===== src/rtl/score_pkg.sv =====
// Shared types and helpers for the score sequencer.
// State encoding, default point values and line-count decode.
package score_pkg;

  typedef enum logic [1:0] {
    IDLE = 2'd0,
    EMIT = 2'd1,
    OVER = 2'd2
  } state_t;

  localparam int unsigned PTS1_DEF = 1;
  localparam int unsigned PTS2_DEF = 3;
  localparam int unsigned PTS3_DEF = 5;
  localparam int unsigned PTS4_DEF = 8;

  // Returns {valid, points}; counts outside 1..4 are not scoring events.
  function automatic logic [4:0] decode_pts(
    input logic [2:0] cnt,
    input logic [3:0] p1,
    input logic [3:0] p2,
    input logic [3:0] p3,
    input logic [3:0] p4
  );
    logic [4:0] r;
    r = 5'd0;
    unique case (1'b1)
      (cnt == 3'd1): r = {1'b1, p1};
      (cnt == 3'd2): r = {1'b1, p2};
      (cnt == 3'd3): r = {1'b1, p3};
      (cnt == 3'd4): r = {1'b1, p4};
      default:       r = 5'd0;
    endcase
    return r;
  endfunction

endpackage


===== src/rtl/score_fifo.sv =====
// Small synchronous FIFO holding pending 4-bit point awards.
// A push into a full FIFO succeeds only when a pop happens in the same cycle.
module score_fifo #(
  parameter int unsigned DEPTH = 4
) (
  input  logic       clk,
  input  logic       reset,
  input  logic       push,
  input  logic       pop,
  input  logic       flush,
  input  logic [3:0] din,
  output logic [3:0] head,
  output logic       full,
  output logic       empty
);

  localparam int unsigned AW = $clog2(DEPTH);

  logic [3:0]  mem [DEPTH];
  logic [AW-1:0] wp;
  logic [AW-1:0] rp;
  logic [AW:0]   cnt;
  logic          wr;
  logic          rd;

  assign full  = (cnt == (AW+1)'(DEPTH));
  assign empty = (cnt == '0);
  assign rd    = pop && !empty;
  assign wr    = push && (!full || rd);
  assign head  = mem[rp];

  // Storage array, written on every accepted push.
  always_ff @(posedge clk) begin
    if (wr && !flush) mem[wp] <= din;
  end

  // Pointers and occupancy; flush empties the FIFO like a reset.
  always_ff @(posedge clk) begin
    if (reset || flush) begin
      wp  <= '0;
      rp  <= '0;
      cnt <= '0;
    end else begin
      if (wr) wp <= wp + 1'b1;
      if (rd) rp <= rp + 1'b1;
      unique case ({wr, rd})
        2'b10:   cnt <= cnt + 1'b1;
        2'b01:   cnt <= cnt - 1'b1;
        default: cnt <= cnt;
      endcase
    end
  end

endmodule


===== src/rtl/score_sequencer.sv =====
// Paces line-clear point awards out as single-cycle increment pulses.
// Latches game over and discards pending points once the game is lost.
module score_sequencer
  import score_pkg::*;
#(
  parameter int unsigned DEPTH = 4,
  parameter int unsigned PTS1  = PTS1_DEF,
  parameter int unsigned PTS2  = PTS2_DEF,
  parameter int unsigned PTS3  = PTS3_DEF,
  parameter int unsigned PTS4  = PTS4_DEF
) (
  input  logic       clk,
  input  logic       reset,
  input  logic       tick,
  input  logic       clear_valid,
  input  logic [2:0] clear_count,
  input  logic       game_over,
  output logic       aligne,
  output logic       perdu,
  output logic       busy,
  output logic       dropped
);

  state_t     state;
  state_t     state_n;
  logic [3:0] rem;
  logic [3:0] rem_n;
  logic [4:0] dec;
  logic       ev;
  logic       push;
  logic       pop;
  logic       flush;
  logic       aligne_n;
  logic       dropped_n;
  logic [3:0] head;
  logic       full;
  logic       empty;

  assign dec = decode_pts(clear_count, 4'(PTS1), 4'(PTS2),
                          4'(PTS3), 4'(PTS4));
  assign ev  = clear_valid && dec[4];

  score_fifo #(
    .DEPTH(DEPTH)
  ) u_fifo (
    .clk  (clk),
    .reset(reset),
    .push (push),
    .pop  (pop),
    .flush(flush),
    .din  (dec[3:0]),
    .head (head),
    .full (full),
    .empty(empty)
  );

  // Next state, award countdown and FIFO control; game over wins.
  always_comb begin
    state_n   = state;
    rem_n     = rem;
    pop       = 1'b0;
    push      = 1'b0;
    flush     = 1'b0;
    aligne_n  = 1'b0;
    dropped_n = 1'b0;
    unique case (state)
      IDLE: begin
        if (!empty) begin
          pop     = 1'b1;
          rem_n   = head;
          state_n = EMIT;
        end
      end
      EMIT: begin
        if (rem == 4'd0) begin
          state_n = IDLE;
        end else if (tick) begin
          aligne_n = 1'b1;
          rem_n    = rem - 4'd1;
          if (rem == 4'd1) state_n = IDLE;
        end
      end
      OVER: begin
        state_n = OVER;
      end
      default: begin
        state_n = IDLE;
      end
    endcase
    if (state != OVER) begin
      push      = ev;
      dropped_n = ev && full && !pop;
    end
    if (game_over) begin
      state_n   = OVER;
      rem_n     = 4'd0;
      flush     = 1'b1;
      pop       = 1'b0;
      push      = 1'b0;
      aligne_n  = 1'b0;
      dropped_n = 1'b0;
    end
  end

  // State, countdown and registered outputs.
  always_ff @(posedge clk) begin
    if (reset) begin
      state   <= IDLE;
      rem     <= 4'd0;
      aligne  <= 1'b0;
      perdu   <= 1'b0;
      busy    <= 1'b0;
      dropped <= 1'b0;
    end else begin
      state   <= state_n;
      rem     <= rem_n;
      aligne  <= aligne_n;
      perdu   <= (state_n == OVER);
      busy    <= !empty || (state == EMIT);
      dropped <= dropped_n;
    end
  end

endmodule


===== config.mk =====
export PLATFORM = asap7
export DESIGN_NAME = score_sequencer
export DESIGN_NICKNAME = d
export VERILOG_FILES = /design/src/rtl/score_pkg.sv /design/src/rtl/score_fifo.sv /design/src/rtl/score_sequencer.sv
export SDC_FILE = /design/constraint.sdc
export NUM_CORES = 1
export LEC_CHECK = 0
export ABC_AREA = 0
export BUFFER_PORTS_ARGS = -buffer_cell BUFx2_ASAP7_75t_R
export CAP_MARGIN = 20
export CORE_ASPECT_RATIO = 2
export CORE_MARGIN = 1
export CORE_UTILIZATION = 54
export CORNER = WC
export CTS_CLUSTER_DIAMETER = 20
export DETAILED_ROUTE_END_ITERATION = 8
export GPL_TIMING_DRIVEN = 0
export PLACE_DENSITY_LB_ADDON = 0.2
export SLEW_MARGIN = 10
export SYNTH_ARGS = -nofsm -noshare
export SYNTH_HDL_FRONTEND = slang
export SYNTH_SLANG_ARGS = --single-unit

===== constraint.sdc =====
# times in ps, capacitances in fF
create_clock -name clk -period 370 [get_ports clk]
set_input_delay 37 -clock clk [delete_from_list [all_inputs] [get_ports clk]]
set_output_delay 37 -clock clk [all_outputs]
set_load 2 [all_outputs]

==> results of run 1 <==
-- power by group --
group	internal, mW	total, mW	switching [mW]
Sequential	0.0933	0.0978	0.00440
Clock	0.0349	0.0648	0.0298
Combinational	0.0184	0.0319	0.0131
Total	0.147	0.194	0.0473
-- cell type report --
class | instances | share of cell area
Buffer | 9 | 0.0354
Clock buffer | 7 | 0.0265
Clock inverter | 1 | 0.00221
Inverter | 28 | 0.0385
Multi-Input combinational cell | 129 | 0.426
Sequential cell | 34 | 0.301
Tap cell | 70 | 0.0619
Timing Repair Buffer | 43 | 0.109
-- worst min path at each step --
stage	start	to	slack, ps	cells past startpoint
after floorplan	reset	busy	32	1
after global placement	reset	busy	72	2
after detailed placement	reset	busy	72	2
after CTS	reset	busy	3	3
after global routing	reset	busy	2	3
final	reset	busy	5	3
-- layer usage --
layer  global-route usage  wire length [µm]  vias up
M1                      -                 -      783
M7                      0                 0        -
M3                  0.182               282       60
M5                 0.0194                 8        0
M6                      0                 0        0
M2                  0.119               154     1015
M4                 0.0202                20        6
-- cell usage after synthesis (all sizes together) --
cell and count:
OR2 3, XOR2 1, OR5 6, AO21 11, OA211 10, DFFHQN 34, OAI21 3, AND2 6
BUF 10, OA21 15, NOR3 4, AOI211 1, NAND3 1, AND4 5, INV 28, OR3 7
OR4 4, XNOR2 1, NOR2 10, NAND2 23, AND3 8, AO32 2, AOI21 8
-- flip-flops by register name (all words and copies together) (netlist names), named ones only --
register and flops:
u_fifo.wp 2, perdu 1, dropped 1, busy 1, rem 4, u_fifo.rp 2
state 1, aligne 1, u_fifo.cnt 3, u_fifo.mem 16
-- worst max-delay path, cell delays in order (launching register included) --
cell and delay, ps:
DFFHQNx1 90, BUFx6f 36, NAND2x2 17, OA211x2 60, OR5x1 84, BUFx6f 38
NAND2x1 19, OA21x2 34
-- logic make-up after synthesis --
family	Yosys count	share of synthesized area
compound gates	50	0.211
xor+xnor	2	0.0125
buf+inv	38	0.0974
flops	34	0.387
simple gates	77	0.291
-- per-stage QoR --
stage          hold slack (ps)  total power, mW  setup WS, ps  std cells
6_report                  5.29            0.194         -29.9        321
5_1_grt                   2.40            0.199         -33.0        321
4_1_cts                   2.91            0.193         -38.4        309
3_5_place_dp              71.8            0.130         -45.9        281
3_3_place_gp              72.1            0.129         -43.5        281
2_1_floorplan             32.1            0.125         -26.6        201
-- repair_timing --
| item | in CTS | in global routing |
|---|---|---|
| pin swaps | 12 | 6 |
| resized for setup | 11 | 5 |
| hold buffers | 2 | 0 |
| setup buffers | 18 | 13 |
| gates cloned | 0 | 0 |
| hold endpoints to repair | 3 | 0 |
| setup endpoints to repair | 23 | 28 |
==> impl_metrics.yaml, run 1 <==
grt:
  grt_pass1_wl_um: 762
  grt_usage: 0.0717
  grt-ovfl-total: 0
  grt_pass1_vias: 1821
  grt_max_degree: 12
final_layout:
  diodes: 0
  seq_area_um2: 9.91
  final_cell_mix: "BUFx2, DFFHQNx1, INVx1, NAND2x1, OA21x2"
  mostFrequentLayoutCell: "BUFx2"
  nets: 258
  postLayoutCellArea_um2: 33.0
  drive_gt1_frac: 0.462
  n_fill_cell: 239
  multi_input_area_um2: 14.1
  post-route-util: 0.726
  area_delta_synth_final_pct: 28.9
sta:
  slew_headroom: 0.590
  layout_min_cycle_time_ps: 400
  tns_ps: -407
  max_freq_ghz: 2.50
  hold_violations: 0
  min_period_over_period: 1.08
  fin_ws_ps: -29.9
  rsz0062_at_grt: "yes"
  worstMarginPinSlew_ps: 131
  setup_viol: 22
  maxSlewViolCount: 0
  fin_skew_ps: 7.14
outcome:
  violations: "setup timing"
  status: "complete, but fails checks"
logic_synthesis:
  synth_top_area_frac: 0.387
  ys_seq_elements: 34
  synth_top_cell_by_area: "DFFHQNx1"
  yosysWarnings: 1
  syn_nets: 209
  synth_cell_types: 29
  synth.area.top_cells: "DFFHQNx1, NAND2x1, OA21x2"
  syn_area_per_cell_um2: 0.127
  synth_cells: 201
  netlist_area_um2: 25.6
  ys_seq_area_frac: 0.387
floorplan:
  rows: 35
  start_util: 0.563
  io_pins: 12
  fp.dieH_um: 11.7
  die_w_um: 6.87
  die-area_um2: 80.6
  coreArea_um2: 45.4
power_and_ir_drop:
  power_density_nw_per_um2: 5900
  ir_worst_vdd_v: 0.00455
  power.static_leakage_nw: 460
worst_setup_path:
  reg2reg_from: "state[0]"
  r2r_setup_slack_ps: -30
  worstSetupStartpoint: "state[0]"
  criticalPathCategory: "register to register"
  arrival_ps: 458
  required_ps: 428
  reg2reg_to: "u_fifo.mem[0][2]"
  r2r_cells: 7
  crit_end: "u_fifo.mem[0][2]"
  crit_path_end_kind: "register"
  start_kind: "register"
  worst-path-max-fanout: 7
clock_network:
  cts_num_sinks: 34
  cts_buffers: 5
  insertion_delay_ps: 78
  cts_tree: "done"
  clk_pin_slew_worst_paths_ps: 51
  root_buffer: "BUFx2"
  clk_path_buf_depth: 2
  htreeDepth: 2
drt:
  dr.pass1.iters: 2
  vias: 1864
  viasPerCell: 5.81
  post-route-drc-count: 0
  detail_route.wl_per_cell_um: 1.45
  drtAntennaViolNets: 0
  routed_wl_um: 464
  drt_iter0_drc: 33
run:
  maxCapViolCount: 0
place:
  dpl.hpwl_um: 336
  io_buffer_count: 10
  placed_area_um2: 28.6
  place_congestion: 0.506
worst_hold_path:
  hold_class: "primary input to register"
No activity file was read; power rests on OpenSTA's default activity.
==> run 2, diff against run 1 <==
--- a/config.mk
+++ b/config.mk
@@ -15,6 +15,8 @@
 export CTS_CLUSTER_DIAMETER = 20
 export DETAILED_ROUTE_END_ITERATION = 8
 export GPL_TIMING_DRIVEN = 0
+export HOLD_SLACK_MARGIN = 6.0
+export MAX_ROUTING_LAYER = M5
 export PLACE_DENSITY_LB_ADDON = 0.2
 export SLEW_MARGIN = 10
 export SYNTH_ARGS = -nofsm -noshare
==> run 2 against run 1 <==
Effect of this change: the flow still finishes with violations (setup timing); sequential share of layout area is essentially flat; final area about the same; clock-buffer cell count unchanged; register-to-register slack about the same; non-clock buffer count is 1 higher.
==> impl_metrics.yaml, run 2 (synthesis results as in run 1) <==
grt:
  grt_pass1_vias: 1827
  grt-ovfl-total: 0
  grtUsagem4: 0.0187
  use_m2: 0.122
  grt_pass1_wl_um: 765
  grt_max_degree: 12
  m3_usage: 0.182
  grt_usage: 0.0936
  grt_busiest_layer: "M3"
power_and_ir_drop:
  power_density_nw_per_um2: 5890
  ir_worst_vdd_v: 0.00453
  power.static_leakage_nw: 460
floorplan:
  die_w_um: 6.87
  io_pins: 12
  fp.dieH_um: 11.7
  rows: 35
  start_util: 0.563
  coreArea_um2: 45.4
  die-area_um2: 80.6
final_layout:
  diodes: 0
  final_cell_mix: "BUFx2, DFFHQNx1, INVx1, NAND2x1, OA21x2"
  largestRegisters: "u_fifo.mem: 16 flops, rem: 4 flops, u_fifo.cnt: 3 flops"
  mostFrequentLayoutCell: "BUFx2"
  nets: 259
  stdcell_count: 322
  top_register: "u_fifo.mem"
  postLayoutCellArea_um2: 33.0
  largest_register_ffs: 16
  drive_gt1_frac: 0.460
  area_delta_synth_final_pct: 28.9
worst_hold_path:
  min_path_cells: 4
  holdPathEnd: "u_fifo.cnt[0]"
  min-delay-start: "game_over"
  hold_class: "primary input to register"
outcome:
  status: "complete, but fails checks"
  violations: "setup timing"
worst_setup_path:
  reg2reg_to: "u_fifo.mem[0][2]"
  arrival_ps: 459
  crit_path_end_kind: "register"
  slowest_delay_ps: 90
  required_ps: 428
  start_kind: "register"
  r2r_cells: 7
  worst-path-max-fanout: 7
  crit_chain: "BUFx6f -> NAND2x2 -> OA211x2 -> OR5x1 -> BUFx6f -> NAND2x1 -> OA21x2"
  worstSetupStartpoint: "state[0]"
  reg2reg_from: "state[0]"
  r2r_setup_slack_ps: -31
  criticalPathCategory: "register to register"
  cpMaxStageDelayCell: "DFFHQNx1"
  cpMostUsedCell: "BUFx6f"
sta:
  fin_skew_ps: 7.04
  holdWs_ps: 21.8
  min_period_over_period: 1.08
  hold_violations: 0
  setup_viol: 22
  slew_headroom: 0.592
  maxSlewViolCount: 0
  fin_ws_ps: -31.4
  worstMarginPinSlew_ps: 131
  layout_min_cycle_time_ps: 401
  max_freq_ghz: 2.49
  rsz0062_at_grt: "yes"
drt:
  dr.pass1.iters: 2
  vias: 1856
  viasPerCell: 5.76
  detail_route.wl_per_cell_um: 1.46
  drtAntennaViolNets: 0
  routed_wl_um: 470
  post-route-drc-count: 0
  drt_iter0_drc: 24
place:
  dpl.hpwl_um: 336
  placed_area_um2: 28.6
  dp.cells: 281
  io_buffer_count: 10
  place_ws_ps: -46.0
  place_congestion: 0.540
clock_network:
  cts_tree: "done"
  cts_num_sinks: 34
  insertion_delay_ps: 77
  htreeDepth: 2
  root_buffer: "BUFx2"
  clk_path_buf_depth: 2
  cts_buffers: 5
  clk_pin_slew_worst_paths_ps: 52
run:
  maxCapViolCount: 0
-- run 2: report_power, final --
part | switching [mW] | internal, mW | total (mW)
combinational | 0.0131 | 0.0185 | 0.0320
sequential | 0.00435 | 0.0933 | 0.0977
clock | 0.0297 | 0.0349 | 0.0647
total | 0.0472 | 0.147 | 0.194
-- run 2: metal layers --
layer	up-vias	wire length, µm
M1	785	-
M2	1005	159
M3	60	283
M4	6	18
M5	0	8
M6	0	0
M7	-	0
-- run 2: final cells by class --
class                   count  area, µm²
clock buffers               7      0.875
well taps                  70       2.04
flip-flops and latches     34       9.91
clock inverters             1     0.0729
plain buffers               9       1.17
repair buffers             44       3.66
fillers                   238       12.4
multi-input cells         129       14.0
inverters                  28       1.27
-- run 2: worst max-delay path, delay by kind of cell, from the launching register on --
| kind | cells | cell delay [ps] |
|---|---|---|
| DFF | 1 | 90 |
| AOI/OAI and AO/OA | 2 | 95 |
| and+or+nand+nor | 3 | 119 |
| buffers and inverters | 2 | 74 |
-- run 2: worst max-delay path by stage --
stage                        to  slack, ps
3_5_place_dp   u_fifo.mem[3][2]        -46
3_3_place_gp   u_fifo.mem[1][1]        -44
4_1_cts        u_fifo.mem[3][1]        -38
5_1_grt        u_fifo.mem[0][1]        -33
6_report       u_fifo.mem[0][2]        -31
2_1_floorplan  u_fifo.mem[3][2]        -27
-- run 2: what timing repair did --
action	CTS	global route
pin swaps	12	6
hold buffers	3	0
endpoints found under the setup margin	23	28
setup buffers	18	13
gates cloned	0	0
resized for setup	11	4
hold endpoints to repair	3	0
-- run 2: metrics by stage --
stage | setup TNS [ps] | power, mW | util
finish | -442 | 0.194 | 0.726
global route | -560 | 0.199 | 0.726
CTS | -558 | 0.193 | 0.704
detailed placement | -637 | 0.130 | 0.631
global placement | -584 | 0.129 | 0.631
floorplan | -293 | 0.125 | -
==> run 3, diff against run 2 <==
--- a/config.mk
+++ b/config.mk
@@ -10,14 +10,13 @@
 export CAP_MARGIN = 20
 export CORE_ASPECT_RATIO = 2
 export CORE_MARGIN = 1
-export CORE_UTILIZATION = 54
+export CORE_UTILIZATION = 42
 export CORNER = WC
 export CTS_CLUSTER_DIAMETER = 20
 export DETAILED_ROUTE_END_ITERATION = 8
 export GPL_TIMING_DRIVEN = 0
 export HOLD_SLACK_MARGIN = 6.0
 export MAX_ROUTING_LAYER = M5
-export PLACE_DENSITY_LB_ADDON = 0.2
 export SLEW_MARGIN = 10
 export SYNTH_ARGS = -nofsm -noshare
 export SYNTH_HDL_FRONTEND = slang
==> run 3 against run 2 <==
Effect of this change: the run still ends with setup timing unresolved; worst hold slack got worse by 1.3 ps; total power fell by 5.1%; clock power fell by 15%; critical path depth fell by 1; non-clock buffer count fell by 5; clock skew fell by 1.9 ps; final area fell by 1.5%; clock-buffer cell count fell by 1; combinational power fell by 2%; die area rose by 22%; sequential power rose by 0.8%; maximum frequency rose by 1.9%.
==> impl_metrics.yaml, run 3 (synthesis results as in run 1) <==
sta:
  maxSlewViolCount: 0
  setup_viol: 20
  max_freq_ghz: 2.54
  holdWs_ps: 20.5
  hold_violations: 0
  fin_ws_ps: -23.9
  rsz0062_at_grt: "yes"
  layout_min_cycle_time_ps: 394
  slew_headroom: 0.573
  worstMarginPinSlew_ps: 137
  tns_ps: -339
  min_period_over_period: 1.06
  fin_skew_ps: 5.14
grt:
  grt_max_degree: 12
  grt_pass1_vias: 1776
  grt_pass1_wl_um: 774
  grt-ovfl-total: 0
  grt_usage: 0.0814
worst_setup_path:
  arrival_ps: 456
  worst-path-max-fanout: 7
  crit_path_end_kind: "register"
  start_kind: "register"
  criticalPathCategory: "register to register"
  required_ps: 432
drt:
  dr.pass1.iters: 2
  viasPerCell: 5.51
  drtAntennaViolNets: 0
  drt_iter0_drc: 44
  post-route-drc-count: 0
  vias: 1803
  detail_route.wl_per_cell_um: 1.44
  routed_wl_um: 470
floorplan:
  die_w_um: 7.52
  die-area_um2: 98.0
  rows: 40
  start_util: 0.434
  fp.dieH_um: 13.0
  coreArea_um2: 58.9
  io_pins: 12
place:
  dpl.hpwl_um: 341
  place_ws_ps: -48.1
  dp.cells: 291
  place_congestion: 0.507
  io_buffer_count: 10
clock_network:
  root_buffer: "BUFx4"
  cts_buffers: 5
  clk_pin_slew_worst_paths_ps: 34
  clk_path_buf_depth: 2
  cts_num_sinks: 34
  htreeDepth: 2
  insertion_delay_ps: 80
  cts_tree: "done"
power_and_ir_drop:
  p_int_mw: 0.137
  switching_share: 0.258
  p_comb_frac: 0.169
  ir_worst_vdd_v: 0.00429
  p_seq_frac: 0.534
  power_mw: 0.184
  power_density_nw_per_um2: 5670
  clockPowerShare: 0.297
  p_sw_mw: 0.0475
  power.static_leakage_nw: 441
final_layout:
  top_register: "u_fifo.mem"
  area_delta_synth_final_pct: 27.1
  final_cell_mix: "DFFHQNx1, BUFx2, INVx1, NAND2x1, OA21x2"
  drive_gt1_frac: 0.445
  largestRegisters: "u_fifo.mem: 16 flops, rem: 4 flops, u_fifo.cnt: 3 flops"
  stdcell_count: 327
  diodes: 0
  n_fill_cell: 347
  largest_register_ffs: 16
  mostFrequentLayoutCell: "DFFHQNx1"
  nets: 254
worst_hold_path:
  hold_class: "primary input to register"
outcome:
  violations: "setup timing"
  status: "complete, but fails checks"
run:
  maxCapViolCount: 0
run 3: changes by cell type in the layout (fill, tap and decap cells not counted):
cell,before,now
INVx3,1,2
BUFx4f,0,1
BUFx4,0,5
BUFx3,11,6
BUFx2,37,32
NAND2x1,17,18
INVx4,1,0
NAND2x2,6,5
INVx2,0,1
BUFx6f,11,10
BUFx24,1,0
run 3: final cells by class:
type / instances / area (µm²) / share of cell area
multi-input cells: 129 / 13.9 / 0.429
flip-flops and latches: 34 / 9.91 / 0.305
repair buffers: 39 / 3.15 / 0.0969
well taps: 80 / 2.33 / 0.0717
inverters: 28 / 1.24 / 0.0381
plain buffers: 9 / 1.17 / 0.0359
clock buffers: 6 / 0.627 / 0.0193
clock inverters: 2 / 0.146 / 0.00448
run 3: power groups by stage:
stage          registers [mW]  clock network (mW)  logic [mW]
2_1_floorplan           0.101                   0      0.0243
3_3_place_gp            0.101                   0      0.0281
3_5_place_dp            0.101                   0      0.0283
4_1_cts                0.0981              0.0560      0.0298
5_1_grt                0.0988              0.0591      0.0330
6_report               0.0985              0.0549      0.0312
run 3: worst paths after layout:
check | depth (start not counted) | endpoint | start | slack (ps)
setup / recovery | 6 | u_fifo.mem[2][1] | perdu | -24
hold / removal | 4 | u_fifo.cnt[0] | game_over | 21
hold reg to reg | 1 | u_fifo.mem[2][3] | u_fifo.mem[2][3] | 78
setup reg to reg | 6 | u_fifo.mem[2][1] | perdu | -24
run 3: routing by layer:
metal / wire length (µm) / global-route usage / vias up
M7: 0 / - / -
M6: 0 / - / 0
M5: 14 / 0.0244 / 0
M4: 18 / 0.0207 / 13
M3: 285 / 0.150 / 42
M2: 152 / 0.105 / 973
M1: - / - / 775
run 3: timing repair:
action,CTS,global route
setup buffers,11,15
cloned,0,0
endpoints found under the hold margin,3,0
pin swaps,5,13
hold buffers,3,0
setup endpoints to repair,23,25
resized for setup,5,7
run 3: worst max-delay path, cell delays in order, from the launching register on:
cell and delay (ps):
DFFHQNx1 105, INVx2 34, AO21x1 61, OR5x1 81, BUFx6f 38, NAND2x1 19, OA21x2 34
run 3: stage by stage:
step / area [µm²] / util
global route: 32.5 / 0.552
detailed placement: 28.9 / 0.491
finish: 32.5 / 0.552
global placement: 28.9 / 0.491
floorplan: 25.9 / -
CTS: 31.1 / 0.528
